--- config.mk ---
export PLATFORM = asap7
export DESIGN_NAME = alu_muldiv_seq
export DESIGN_NICKNAME = d
export VERILOG_FILES = /design/src/rtl/mips_alu_pkg.sv /design/src/rtl/alu_muldiv_seq.sv
export SDC_FILE = /design/constraint.sdc
export NUM_CORES = 1
export LEC_CHECK = 0
export BUFFER_PORTS_ARGS = -buffer_cell BUFx2_ASAP7_75t_R
export CAP_MARGIN = 20
export CELL_PAD_IN_SITES_DETAIL_PLACEMENT = 1
export CELL_PAD_IN_SITES_GLOBAL_PLACEMENT = 2
export CORE_ASPECT_RATIO = 2
export CORE_MARGIN = 0.75
export CORE_UTILIZATION = 38
export CORNER = WC
export CTS_CLUSTER_SIZE = 30
export DETAILED_ROUTE_END_ITERATION = 10
export PLACE_DENSITY_LB_ADDON = 0.1
export SLEW_MARGIN = 20
export SYNTH_ARGS = -nofsm -noshare
export SYNTH_HDL_FRONTEND = slang
export SYNTH_SLANG_ARGS = --single-unit
--- constraint.sdc ---
# times in ps, capacitances in fF
create_clock -name clk -period 740 [get_ports clk]
set_input_delay 37 -clock clk [delete_from_list [all_inputs] [get_ports clk]]
set_output_delay 37 -clock clk [all_outputs]
set_load 1 [all_outputs]
--- src/rtl/mips_alu_pkg.sv ---
// Shared definitions for the EX-stage ALU and the iterative multiply/divide sequencer.
package mips_alu_pkg;

   localparam logic [2:0] ALU_AND = 3'b000;
   localparam logic [2:0] ALU_OR  = 3'b001;
   localparam logic [2:0] ALU_ADD = 3'b010;
   localparam logic [2:0] ALU_SUB = 3'b110;
   localparam logic [2:0] ALU_SLT = 3'b111;

   localparam int MD_ITER = 32;

   typedef enum logic [1:0] {
      IDLE = 2'd0,
      RUN  = 2'd1,
      DONE = 2'd2
   } md_state_t;

endpackage

--- src/rtl/alu_muldiv_seq.sv ---
// MULTU/DIVU sequencer: shift-add multiply and restoring divide, one borrowed ALU op per cycle.
module alu_muldiv_seq
   import mips_alu_pkg::*;
#(
   parameter int ITER = MD_ITER
) (
   input  logic        clk,
   input  logic        rst_n,
   input  logic        start,
   input  logic        div_sel,
   input  logic [31:0] src_a,
   input  logic [31:0] src_b,
   input  logic        flush,
   output logic        ready,
   output logic        done,
   output logic [31:0] hi,
   output logic [31:0] lo,
   output logic        alu_req,
   output logic [2:0]  alu_op,
   output logic [31:0] alu_a,
   output logic [31:0] alu_b,
   input  logic [31:0] alu_result
);

   md_state_t   state_q, state_d;
   logic [5:0]  cnt_q, cnt_d;
   logic [31:0] acc_q, acc_d;    // product high half (MULTU) or partial remainder (DIVU)
   logic [31:0] low_q, low_d;    // multiplier shifting out / dividend shifting out, quotient in
   logic [31:0] opb_q, opb_d;
   logic        div_q, div_d;
   logic [31:0] hi_q, hi_d;
   logic [31:0] lo_q, lo_d;

   logic [31:0] sh;
   logic        carry;
   logic        qbit;

   assign sh = {acc_q[30:0], low_q[31]};

   always_ff @(posedge clk or negedge rst_n) begin
      if (!rst_n) begin
         state_q <= IDLE;
         cnt_q   <= '0;
         acc_q   <= '0;
         low_q   <= '0;
         opb_q   <= '0;
         div_q   <= 1'b0;
         hi_q    <= '0;
         lo_q    <= '0;
      end else begin
         state_q <= state_d;
         cnt_q   <= cnt_d;
         acc_q   <= acc_d;
         low_q   <= low_d;
         opb_q   <= opb_d;
         div_q   <= div_d;
         hi_q    <= hi_d;
         lo_q    <= lo_d;
      end
   end

   always_comb begin
      state_d = state_q;
      cnt_d   = cnt_q;
      acc_d   = acc_q;
      low_d   = low_q;
      opb_d   = opb_q;
      div_d   = div_q;
      hi_d    = hi_q;
      lo_d    = lo_q;
      alu_op  = 3'b000;
      alu_a   = '0;
      alu_b   = '0;
      carry   = 1'b0;
      qbit    = 1'b0;
      case (state_q)
         IDLE: begin
            if (start && !flush) begin
               cnt_d = '0;
               div_d = div_sel;
               acc_d = '0;
               if (div_sel) begin
                  low_d = src_a;
                  opb_d = src_b;
                  if (src_b == '0) begin
                     state_d = DONE;
                     hi_d    = src_a;
                     lo_d    = 32'hFFFF_FFFF;
                  end else begin
                     state_d = RUN;
                  end
               end else begin
                  low_d   = src_b;
                  opb_d   = src_a;
                  state_d = RUN;
               end
            end
         end
         RUN: begin
            // ALU drive comes from registered state only; flush just discards the step.
            if (div_q) begin
               alu_op = ALU_SUB;
               alu_a  = sh;
               alu_b  = opb_q;
               qbit   = acc_q[31] | (sh >= opb_q);
               acc_d  = qbit ? alu_result : sh;
               low_d  = {low_q[30:0], qbit};
            end else begin
               alu_op = ALU_ADD;
               alu_a  = acc_q;
               alu_b  = low_q[0] ? opb_q : '0;
               carry  = alu_result < acc_q;
               acc_d  = {carry, alu_result[31:1]};
               low_d  = {alu_result[0], low_q[31:1]};
            end
            cnt_d = cnt_q + 6'd1;
            if (flush) begin
               state_d = IDLE;
            end else if (cnt_q == 6'(ITER - 1)) begin
               hi_d    = acc_d;
               lo_d    = low_d;
               state_d = DONE;
            end
         end
         DONE:    state_d = IDLE;
         default: state_d = IDLE;
      endcase
   end

   assign ready   = (state_q == IDLE);
   assign done    = (state_q == DONE);
   assign alu_req = (state_q == RUN);
   assign hi      = hi_q;
   assign lo      = lo_q;

endmodule

# Word-level counts from Yosys, hierarchy flattened
# Cells that the tools add are included.
dict set report totals {
  regBits 169
  inputBits 101
  out_inout_bits 134
  wordCells 66
}
dict set report classes {
  n_addsub 1
  magnitude_cmp 2
  n_eq_ne 9
  muxes 36
  bitwise_logic 1
  n_reduce_logical 9
}
# op n
set ops {}
lappend ops {{two-way mux 32 bit} 22}
lappend ops {{one-hot mux 32 bit (2 select lines)} 4}
lappend ops {{greater-or-equal comparator 32 bit} 1}
lappend ops {{zero test 32 bit} 1}
lappend ops {{< comparator 32 bit} 1}
lappend ops {{one-hot mux 6 bit (2 select lines)} 1}
lappend ops {{two-way mux 2 bit} 5}
lappend ops {{adder 6 x 1 -> 6 bit (second input constant)} 1}
lappend ops {{== test 6 x 5 -> 1 bit (second input constant)} 1}
lappend ops {{two-way mux 3 bit} 2}
lappend ops {{two-way mux 6 bit} 1}
lappend ops {{!= test 2 x 1 -> 1 bit (second input constant)} 3}
lappend ops {{AND reduction 2 bit} 3}
lappend ops {{AND reduction 6 bit} 1}
lappend ops {{!= test 2 bit (second input constant)} 2}
lappend ops {{one-hot mux 2 bit (2 select lines)} 1}
lappend ops {{!= test 3 x 2 -> 1 bit (second input constant)} 1}
lappend ops {{== test 2 x 1 -> 1 bit (second input constant)} 1}
lappend ops {{== test 2 bit (second input constant)} 1}
lappend ops {{zero test 2 bit} 1}
lappend ops {{nonzero test 2 bit} 1}
lappend ops {{logical AND 1 bit} 1}
lappend ops {{zero test 1 bit} 1}
lappend ops {{bitwise OR 1 bit} 1}

# Logic depth before layout (Yosys ltp)
# Gate-level depths: netlist (run 1).
dict set report logic_depth {
  depth_word 7
  depth_mapped 11
  mapped_depth_nobuf 8
}

# Worst setup path after synthesis (run 1)
# OpenSTA, ideal clock, no wires.
dict set report synth_timing {
  path_kind {reg-to-reg}
  from {reg acc_q[26]}
  to {reg hi_q[11] (netlist: hi[11])}
  setup_ps 12.2
  arrival_ps 584.3
  required_ps 727.8
  path_slack_ps 143.5
  path_stages_with_launch 10
  n_path_buf 1
  synth_period_minus_slack_ps 596.5
  path_cell_list {DFFASRHQNx1 XNOR2x2 OA211x2 AND2x2 OA21x2 OR4x1 BUFx2 OR4x1 OA211x2 OA22x2}
}
dict set report synth_via {
  elab_chain_cells 7
}
# element line
set synth_lines {}
lappend synth_lines {{from (decl)} alu_muldiv_seq.sv:27} ;# logic [31:0] acc_q, acc_d;
lappend synth_lines {{from (signal assigned)} alu_muldiv_seq.sv:44} ;# acc_q <= '0;
lappend synth_lines {{from (signal assigned)} alu_muldiv_seq.sv:53} ;# acc_q <= acc_d;
lappend synth_lines {{greater-or-equal comparator 32 bit} alu_muldiv_seq.sv:105} ;# qbit = acc_q[31] | (sh >= opb_q);
lappend synth_lines {{bitwise OR 1 bit} alu_muldiv_seq.sv:105}
lappend synth_lines {{two-way mux 32 bit} alu_muldiv_seq.sv:106} ;# acc_d = qbit ? alu_result : sh;
lappend synth_lines {{two-way mux 32 bit} alu_muldiv_seq.sv:101} ;# if (div_q) begin
lappend synth_lines {{two-way mux 32 bit} alu_muldiv_seq.sv:119} ;# end else if (cnt_q == 6'(ITER - 1)) begin
lappend synth_lines {{two-way mux 32 bit} alu_muldiv_seq.sv:117} ;# if (flush) begin
lappend synth_lines {{one-hot mux 32 bit (2 select lines)} alu_muldiv_seq.sv:76} ;# case (state_q)
lappend synth_lines {{to (signal assigned)} alu_muldiv_seq.sv:57} ;# hi_q <= hi_d;
lappend synth_lines {{to (decl)} alu_muldiv_seq.sv:31} ;# logic [31:0] hi_q, hi_d;
# Every way passes these cells. The select of a mux whose other input is x is not followed.
# A chain may end at the register's enable or synchronous reset.

# Worst setup path in the final report (run 1)
dict set report layout_timing {
  from {reg div_q}
  to {out alu_b[7]}
}
dict set report layout_via {
  elab_chain_cells 2
}
# element line
set layout_lines {}
lappend layout_lines {{from (decl)} alu_muldiv_seq.sv:30} ;# logic div_q, div_d;
lappend layout_lines {{from (signal assigned)} alu_muldiv_seq.sv:56} ;# div_q <= div_d;
lappend layout_lines {{two-way mux 32 bit} alu_muldiv_seq.sv:101}
lappend layout_lines {{two-way mux 32 bit} alu_muldiv_seq.sv:76}
lappend layout_lines {{to (decl)} alu_muldiv_seq.sv:21} ;# output logic [31:0] alu_b,
# Every way passes these cells.

==> results of run 1 <==
stage by stage:
step	total power [uW]	utilization [%]	setup slack (ps)	cell area (um^2)	hold slack (ps)
final	1230	46.6	33.2	221	7.55
after global placement	969	43.3	81.2	205	68.2
after detailed placement	977	43.4	74.9	205	67.8
after global routing	1270	46.6	6.81	221	0.452
after floorplan	827	-	144	188	8.75
after CTS	1230	46.6	19.7	221	0.129
placed cells by master, fill, tap and decap left out, types with 6 or more instances in the layout:
cell type / n
AND2x2: 116
AND3x1: 7
AND4x1: 6
AO21x1: 156
AO221x1: 28
AO22x1: 15
AOI21x1: 36
AOI22x1: 6
BUFx16f: 16
BUFx2: 355
BUFx3: 7
BUFx5: 6
DFFASRHQNx1: 169
INVx1: 167
NAND2x1: 105
NOR2x1: 38
OA211x2: 123
OA21x2: 67
OA22x2: 42
OA31x2: 20
OR2x2: 51
OR3x1: 6
OR4x1: 27
TIEHIx1: 169
XNOR2x2: 29
XOR2x2: 9
worst max-delay path, delay by kind of cell (launching register included):
kind | cells | cell delay, ps
compound gates | 1 | 150
buf+inv | 3 | 255
flops | 1 | 103
simple gates | 1 | 31
what timing repair did:
item                                    4_1_cts  5_1_grt
setup buffers                                 0        0
hold endpoints to repair                    121        2
endpoints found under the setup margin        0        1
hold buffers                                 98        2
kinds of logic (layout without fill, tap and decap cells):
family	after synthesis	in the layout	share of synthesized area (%)
buffers and inverters	311	578	9.99
flip-flops	169	169	35.4
adder cells (fa/ha/maj)	5	5	0.363
AND/OR/NAND/NOR	366	366	18.2
AO/OA/AOI/OAI	508	508	32.6
XOR/XNOR	38	38	3.37
other	2	170	0.0484
per-layer routing:
layer	vias up	part of all wire, %	global-route usage [%]
M1	5472	-	-
M2	8933	34	27.6
M3	955	54	30.2
M4	111	8.9	3.48
M5	0	3.0	3.42
M6	0	0	0
M7	-	0	0
sequential cells by signal (all words and copies together), names as in the netlist:
signal	count
acc_q	32
cnt_q	6
div_q	1
hi	32
lo	32
low_q	32
opb_q	32
state_q	2
cell usage after synthesis, drive strengths merged:
cell type  instances  area [um^2]
OAI21              3        0.350
TIEHI              1       0.0437
AND3               7        0.612
AO22              15         1.97
TIELO              1       0.0437
OA21              67         6.84
BUF              140         10.6
NOR3               2        0.321
OR5                4        0.467
MAJ                5        0.656
AND4               6        0.612
OA31              20         4.37
XNOR2             29         4.65
OA211            123         14.3
OA222              1        0.175
AND5               4        0.467
AO32               1        0.117
INV              171         7.51
DFFASRHQN        169         64.1
AO21             157         13.7
AOI22              6        0.875
OA221              3        0.700
OR4               27         2.76
AO211              1        0.233
AO222              3        0.525
AOI21             36         4.20
OR3                6        0.525
AOI211             2        0.350
OA22              42         6.12
NOR2              38         3.32
XOR2               9         1.44
OR2               51         4.46
NAND2            105         9.19
AND2             116         10.1
AO221             28         4.08
path summary, 6_finish.rpt:
check,start,endpoint,slack (ps),cells past startpoint
setup / recovery,div_q,alu_b[7],33,5
hold / removal,src_b[12],opb_q[12],8,4
setup reg to reg,acc_q[27],hi[28],59,9
hold reg to reg,opb_q[3],opb_q[3],99,1
max in group asynchronous,rst_n,lo[20],631,4
min in group asynchronous,rst_n,acc_q[11],8,4
power by group through the flow:
stage	Combinational, uW	Clock (uW)	Sequential (uW)
floorplan	433	0	394
global placement	561	0	408
detailed placement	567	0	410
CTS	577	248	406
global route	603	254	411
finish	577	245	405
area by class of cell:
| class | instances | area (um^2) |
|---|---|---|
| inverter | 171 | 7.64 |
| timing repair buffer | 375 | 28.4 |
| clock inverter | 12 | 2.11 |
| tap | 228 | 6.65 |
| multi-input combinational | 917 | 98.6 |
| clock buffer | 20 | 5.89 |
| fill | 3233 | 253 |
| tie | 170 | 7.44 |
| sequential | 169 | 64.1 |
==> reports/results.ini, run 1 <==
[status]
status=completed

[timing]
hold_violations=0
grt_setup_unrepaired=no
worstMarginPinSlew_ps=258
max_freq_mhz=1410
post-route-period-util_pct=95.5
setup_violations=0
fin_skew_ps=10.4
setup_tns_ps=0
max_slew_margin_pct=19.3
slew_viol_final=0
fin_crit_ps=707

[drt]
firstDrtPassIters=4
routed-wl-m3_um=3300
wl_m2_um=2100
num_vias=15471
wl_m4_um=546
avgRoutedWirePerCell_um=2.97
drt.antenna.violating_nets=0
drt_iter0_drc=353
drc=0
via_per_inst=7.50
routed_wl_um=6130

[floorplanning]
dieArea_um2=548
fp.dieH_um=32.4
placementRows=114
core_area_um2=474
io_pins=235
die_x_um=16.9
start_util_pct=38.2

[run]
drv_cap=0

[clocking]
clk_latency_ps=119
clockBufferDepth=2
ctsRootBufferMaster=BUFx8
cts_sinks=169
clkTransAtPathRegs_ps=21
cts_buffers=17
htree_levels=4
cts_tree=built

[worst_setup_path]
crit_path_start_kind=flip-flop
cpPeakStageDelay_ps=150
crit_top_cell=BUFx2
critPathCaptureType=primary output
crit_chain=BUFx3, AO21x2, BUFx2, NOR2x1, BUFx2
path_class=reg -> out
crit_required_ps=703
arrival_ps=670
slowest_stage=AO21x2
crit_fanout=52

[power_and_ir_drop]
peakVddDrop_v=0.00214
p_sw_uw=460
p_per_area_mw_per_mm2=5560
power_frac_seq_pct=33.0
p_leak_uw=2.35
combPwrFrac_pct=47.0
netSwitchingFraction_pct=37.4
power_frac_clock_pct=20.0
p_int_uw=766

[placed_design]
placedCellCount=1930
place_hpwl_um=4460
portBuffers=233
place_congestion=0.598

[global_route]
grt_start_max_net_pins=94
overflow=0
grt_util_all_layers_pct=13.4
grt_pass1_wl_um=8830
grt_pass1_vias=14258

[min_path]
min_path_type=in -> reg

[layout]
drive_gt1_share_pct=48.1
stdcell_count=2062
num_antenna_cells=0
final_nets=1922
syn_to_final_growth_pct=22.1

[yosys]
netlist_area_um2=181
avgSynthCellArea_um2=0.129
ys_ff_latch=169
syn_inst=1399
yosysWarnings=1
synth.distinct_cells=39
seq_area_frac_synth_pct=35.4

Power figures use the tool's default switching activity.
==> inputs of run 2 (changes only) <==
--- a/config.mk
+++ b/config.mk
@@ -10,12 +10,11 @@
 export CELL_PAD_IN_SITES_DETAIL_PLACEMENT = 1
 export CELL_PAD_IN_SITES_GLOBAL_PLACEMENT = 2
 export CORE_ASPECT_RATIO = 2
-export CORE_MARGIN = 0.75
 export CORE_UTILIZATION = 38
 export CORNER = WC
 export CTS_CLUSTER_SIZE = 30
 export DETAILED_ROUTE_END_ITERATION = 10
-export PLACE_DENSITY_LB_ADDON = 0.1
+export PLACE_DENSITY = 0.95
 export SLEW_MARGIN = 20
 export SYNTH_ARGS = -nofsm -noshare
 export SYNTH_HDL_FRONTEND = slang
==> run 2 against run 1 <==
  * Setup slack gained 35 ps
  * Utilization grew 0.23 points
  * Via count grew 1.2%
  * Highest routed layer unchanged
==> reports/results.ini, run 2 (same netlist as run 1, synthesis figures left out) <==
[clocking]
hold_buffers=108
cts_sinks=169
cts_tree=built
cts_setup_buffers=0
clk_latency_ps=120
htree_levels=4
clockBufferDepth=2
clkTransAtPathRegs_ps=21
ctsRootBufferMaster=BUFx8
cts_buffers=17

[power_and_ir_drop]
p_leak_uw=2.35
peakVddDrop_v=0.00242
p_per_area_mw_per_mm2=5500

[status]
status=completed

[layout]
num_antenna_cells=0
final_cell_mix=BUFx2 (359), DFFASRHQNx1 (169), TIEHIx1 (169)
stdcell_count=2061
final_common_cell=BUFx2
design_area_um2=220
fillers=3198
syn_to_final_growth_pct=21.6
final_nets=1924
post-route-util_pct=46.8
drive_gt1_share_pct=48.1

[timing]
post-route-period-util_pct=90.7
fin_crit_ps=671
worstMarginPinSlew_ps=251
setup_tns_ps=0
grt_setup_unrepaired=no
setup_violations=0
max_slew_margin_pct=21.7
slew_viol_final=0
max_freq_mhz=1490
fin_skew_ps=11.6
hold_violations=0
fin_ws_ps=68.6

[placed_design]
post_dp_cell_area_um2=204
pre_cts_slack_ps=69.5
portBuffers=233
placedCellCount=1918
place_hpwl_um=4200
place_congestion=0.581

[floorplanning]
core_area_um2=470
dieArea_um2=572
die_x_um=17.4
fp.dieH_um=32.9
placementRows=113
io_pins=235
start_util_pct=38.5

[global_route]
grt_pass1_wl_um=8600
grt_pass1_vias=14554
grt_util_all_layers_pct=12.2
overflow=0
grt_start_max_net_pins=99

[worst_setup_path]
r2r_slack_ps=72
crit_path_start_kind=flip-flop
critPathCaptureType=primary output
crit_cells=6
endpoint=alu_a[4]
arrival_ps=634
cpPeakStageDelay_ps=114
crit_chain=INVx1, NAND2x1, INVx4, BUFx6f, OA211x2, BUFx2
reg2reg_depth=9
crit_fanout=98
crit_required_ps=703
cp_top_family=buffers and inverters
path_class=reg -> out
worst-path-buf-inv=4
crit_path_start=state_q[0]
r2r_start=acc_q[25]
slowest_stage=OA211x2
reg2reg_to=hi[21]

[drt]
firstDrtPassIters=5
routed_wl_um=5910
num_vias=15655
via_per_inst=7.60
drt.antenna.violating_nets=0
drt_iter0_drc=387
avgRoutedWirePerCell_um=2.87
drc=0

[run]
drv_cap=0

[min_path]
min_path_type=in -> async

## run 2: cell types whose count changed in the layout (fill, tap and decap cells not counted), moves of 2 or more
cell          before  now
CKINVDCx6p67       2    0
BUFx2            355  359
INVx3              3    5
BUFx10             4    0
CKINVDCx5p33       2    0
INVx5              3    1
BUFx5              6    3
INVx4              4    7
BUFx6f             3    6
## run 2: layer usage
layer	global-route usage (%)	routed length (um)
M6	0	0
M7	0	0
M4	3.24	656
M5	3.11	182
M2	26.4	2010
M3	26.5	3060
## run 2: report_power, final
| group | total (uW) | internal, uW | switching [uW] |
|---|---|---|---|
| combinational | 572 | 292 | 278 |
| sequential | 409 | 331 | 77.4 |
| clock | 230 | 135 | 94.9 |
| total | 1210 | 758 | 450 |
## run 2: cell type report
class                           instances  area (um^2)  area share, %
Multi-Input combinational cell        917         98.6           44.8
Sequential cell                       169         64.1           29.1
Timing Repair Buffer                  377         28.9           13.1
Inverter                              171         7.64           3.47
Tie cell                              170         7.44           3.38
Tap cell                              226         6.59           3.00
Clock buffer                           21         5.80           2.64
Clock inverter                         10        0.860          0.391
## run 2: worst min-delay path by stage
stage                         start  depth (start not counted)        to
after floorplan               rst_n                          0  acc_q[0]
after global placement        rst_n                          1    hi[11]
after detailed placement      rst_n                          1    hi[11]
after CTS                  src_a[9]                          3     hi[9]
after global routing      src_a[12]                          3    hi[12]
final                         rst_n                          4    hi[25]
## run 2: worst min-delay path: stages
cell and delay [ps]:
BUFx2 19, BUFx2 23, BUFx8 34, BUFx6f 45
## run 2: stage by stage
step / hold WS (ps) / power (uW)
floorplan: 8.75 / 827
global placement: 75.1 / 962
detailed placement: 74.3 / 970
CTS: 0.394 / 1210
global route: 0.539 / 1250
finish: 4.83 / 1210
==> inputs of run 3 (changes only) <==
--- a/config.mk
+++ b/config.mk
@@ -5,16 +5,17 @@
 export SDC_FILE = /design/constraint.sdc
 export NUM_CORES = 1
 export LEC_CHECK = 0
+export ABC_AREA = 1
 export BUFFER_PORTS_ARGS = -buffer_cell BUFx2_ASAP7_75t_R
 export CAP_MARGIN = 20
 export CELL_PAD_IN_SITES_DETAIL_PLACEMENT = 1
 export CELL_PAD_IN_SITES_GLOBAL_PLACEMENT = 2
 export CORE_ASPECT_RATIO = 2
-export CORE_UTILIZATION = 38
+export CORE_UTILIZATION = 37
 export CORNER = WC
 export CTS_CLUSTER_SIZE = 30
 export DETAILED_ROUTE_END_ITERATION = 10
-export PLACE_DENSITY = 0.95
+export PLACE_DENSITY = 0.93
 export SLEW_MARGIN = 20
 export SYNTH_ARGS = -nofsm -noshare
 export SYNTH_HDL_FRONTEND = slang
==> run 3 against run 2 <==
  * Synthesized area up 1.7%
  * Setup slack worse by 2.5 ps
  * Sequential cell count is the same
  * Clock power up 7%
  * Utilization is 0.62 points lower
  * Largest cell class unchanged
==> reports/results.ini, run 3 <==
[global_route]
grt_util_all_layers_pct=11.5
grt_start_max_net_pins=85
grt_pass1_wl_um=8510
grt_pass1_vias=14802
overflow=0

[clocking]
clockBufferDepth=2
cts_setup_buffers=0
cts_sinks=169
htree_levels=4
clkTransAtPathRegs_ps=20
clk_latency_ps=120
hold_buffers=147
ctsRootBufferMaster=BUFx8
cts_buffers=17
cts_tree=built

[min_path]
min_path_cells=5
min_path_type=in -> reg
worstHoldStart=start
worstHoldEndpoint=div_q

[worst_setup_path]
cpPeakStageDelay_ps=129
crit_fanout=20
reg2reg_depth=12
slowest_stage=DFFASRHQNx1
crit_path_start_kind=flip-flop
crit_chain=XNOR2x2, NAND2x1, NOR2x1, NAND2x1, AOI21x1, OAI21x1, BUFx2, NAND3x1, NAND2x1, AOI21x1, BUFx2, OAI21x1
worst-path-buf-inv=2
cp_top_family=buffers and inverters
crit_required_ps=814
critPathCaptureType=flip-flop
reg2reg_to=acc_q[24]
r2r_slack_ps=66
crit_top_cell=NAND2x1
path_class=reg -> reg
r2r_start=acc_q[11]
arrival_ps=748

[placed_design]
place_hpwl_um=4300
place_congestion=0.599
portBuffers=233

[timing]
grt_setup_unrepaired=no
max_slew_margin_pct=25.8
worstMarginPinSlew_ps=237
post-route-period-util_pct=91.1
max_freq_mhz=1480
setup_violations=0
setup_tns_ps=0
slew_viol_final=0
fin_crit_ps=674
fin_skew_ps=12.8
hold_violations=0
whs_ps=7.98

[yosys]
netlist_area_um2=184
syn_inst=1458
synth_ff_type=DFFASRHQNx1
yosys-top-cells-count=INVx1 (214), DFFASRHQNx1 (169), NAND2x1 (168)
avgSynthCellArea_um2=0.126
synth.distinct_cells=37
seq_area_frac_synth_pct=34.8
yosysTopAreaCellShare_pct=34.8
synth_most_common_cell=INVx1
synth_area_leaders=DFFASRHQNx1 (35%), AOI21x1 (9.1%), NAND2x1 (8.0%)
yosysWarnings=1
ys_ff_latch=169
async_flop_share_pct=100
yosys.area.top_type=DFFASRHQNx1

[drt]
drt.antenna.violating_nets=0
wl_m4_um=546
routed_wl_um=5750
num_vias=15453
drc=0
firstDrtPassIters=4
wl_m2_um=2040
avgRoutedWirePerCell_um=2.63
via_per_inst=7.08
routed-wl-m3_um=3020
drt_iter0_drc=251

[floorplanning]
die_x_um=17.8
fp.dieH_um=33.5
core_area_um2=492
start_util_pct=37.4
placementRows=116
io_pins=235
dieArea_um2=596

[run]
drv_cap=0

[power_and_ir_drop]
p_int_uw=997
netSwitchingFraction_pct=45.3
p_sw_uw=828
p_leak_uw=2.19
power_frac_seq_pct=25.5
p_per_area_mw_per_mm2=8030
combPwrFrac_pct=61.1
power_frac_clock_pct=13.4
peakVddDrop_v=0.00335

[layout]
final_common_cell=BUFx2
drive_gt1_share_pct=31.7
num_antenna_cells=0
fillers=3460
syn_to_final_growth_pct=23.7
final_nets=2040
final_cell_mix=BUFx2 (391), INVx1 (210), DFFASRHQNx1 (169), TIEHIx1 (169), NAND2x1 (168)

[status]
status=completed

-- run 3: cell count changes after synthesis, moves of 51 or more --
| cell | before | now |
|---|---|---|
| OAI21x1 | 3 | 90 |
| AO21x1 | 157 | 77 |
| OA211x2 | 123 | 63 |
| NOR2x1 | 38 | 89 |
| NAND2x1 | 105 | 168 |
| AND2x2 | 116 | 48 |
| AOI21x1 | 36 | 144 |
| OA21x2 | 67 | 7 |
| AND3x1 | 7 | 74 |
-- run 3: stage by stage --
step,worst slack (ps),instance area [um^2],util (%),std cells,power (uW)
2_1_floorplan,192,191,-,1626,1310
3_3_place_gp,113,209,42.5,2003,1510
3_5_place_dp,105,209,42.5,2005,1530
4_1_cts,70.0,227,46.2,2184,1830
5_1_grt,45.3,227,46.2,2184,1890
6_report,66.0,227,46.2,2184,1830
-- run 3: cells by family (layout without fill, tap and decap cells) --
group                    count (synthesis)  after routing  synth area share (%)
AO/OA/AOI/OAI                          467            467                  29.2
AND/OR/NAND/NOR                        444            444                  22.1
other                                    2            170                0.0476
XOR/XNOR                                40             40                  3.50
adder cells (fa/ha/maj)                  6              6                 0.428
buffers and inverters                  330            656                  9.89
flip-flops                             169            169                  34.8
-- run 3: how the worst max path moves through the flow --
stage / slack, ps / from / end / cells after the start
floorplan: 192 / acc_q[26] / hi[7] / 13
global placement: 113 / state_q[1] / low_q[30] / 7
detailed placement: 105 / state_q[1] / low_q[30] / 7
CTS: 70 / acc_q[11] / acc_q[28] / 12
global route: 45 / acc_q[13] / acc_q[30] / 12
finish: 66 / acc_q[11] / acc_q[24] / 12
-- run 3: power groups by stage --
stage / combinational, uW / sequential, uW / clock [uW]
global placement: 1040 / 467 / 0
floorplan: 877 / 432 / 0
global route: 1170 / 473 / 254
finish: 1120 / 467 / 245
detailed placement: 1060 / 470 / 0
CTS: 1110 / 466 / 247
-- run 3: final cells by class --
| type | instances | area (um^2) | area share (%) |
|---|---|---|---|
| repair buffers | 408 | 30.6 | 13.5 |
| inverters | 216 | 9.58 | 4.21 |
| tie cells | 170 | 7.44 | 3.27 |
| flip-flops and latches | 169 | 64.1 | 28.2 |
| multi-input cells | 957 | 102 | 44.7 |
| well taps | 232 | 6.77 | 2.97 |
| clock inverters | 10 | 1.18 | 0.519 |
| clock buffers | 22 | 6.27 | 2.76 |
-- run 3: per-layer routing --
layer  track usage (%)  up-vias  share of wire, %
M6                   0        0                 0
M2                25.3     8718                35
M5                2.55        0               2.6
M4                2.60      117               9.5
M1                   -     5609                 -
M3                25.3     1009                52
M7                   0        -                 0
-- run 3: worst min-delay path: stages --
cell and delay, ps:
BUFx2 20, NAND2x1 14, NOR2x1 26, NOR2x1 19
AO21x1 28
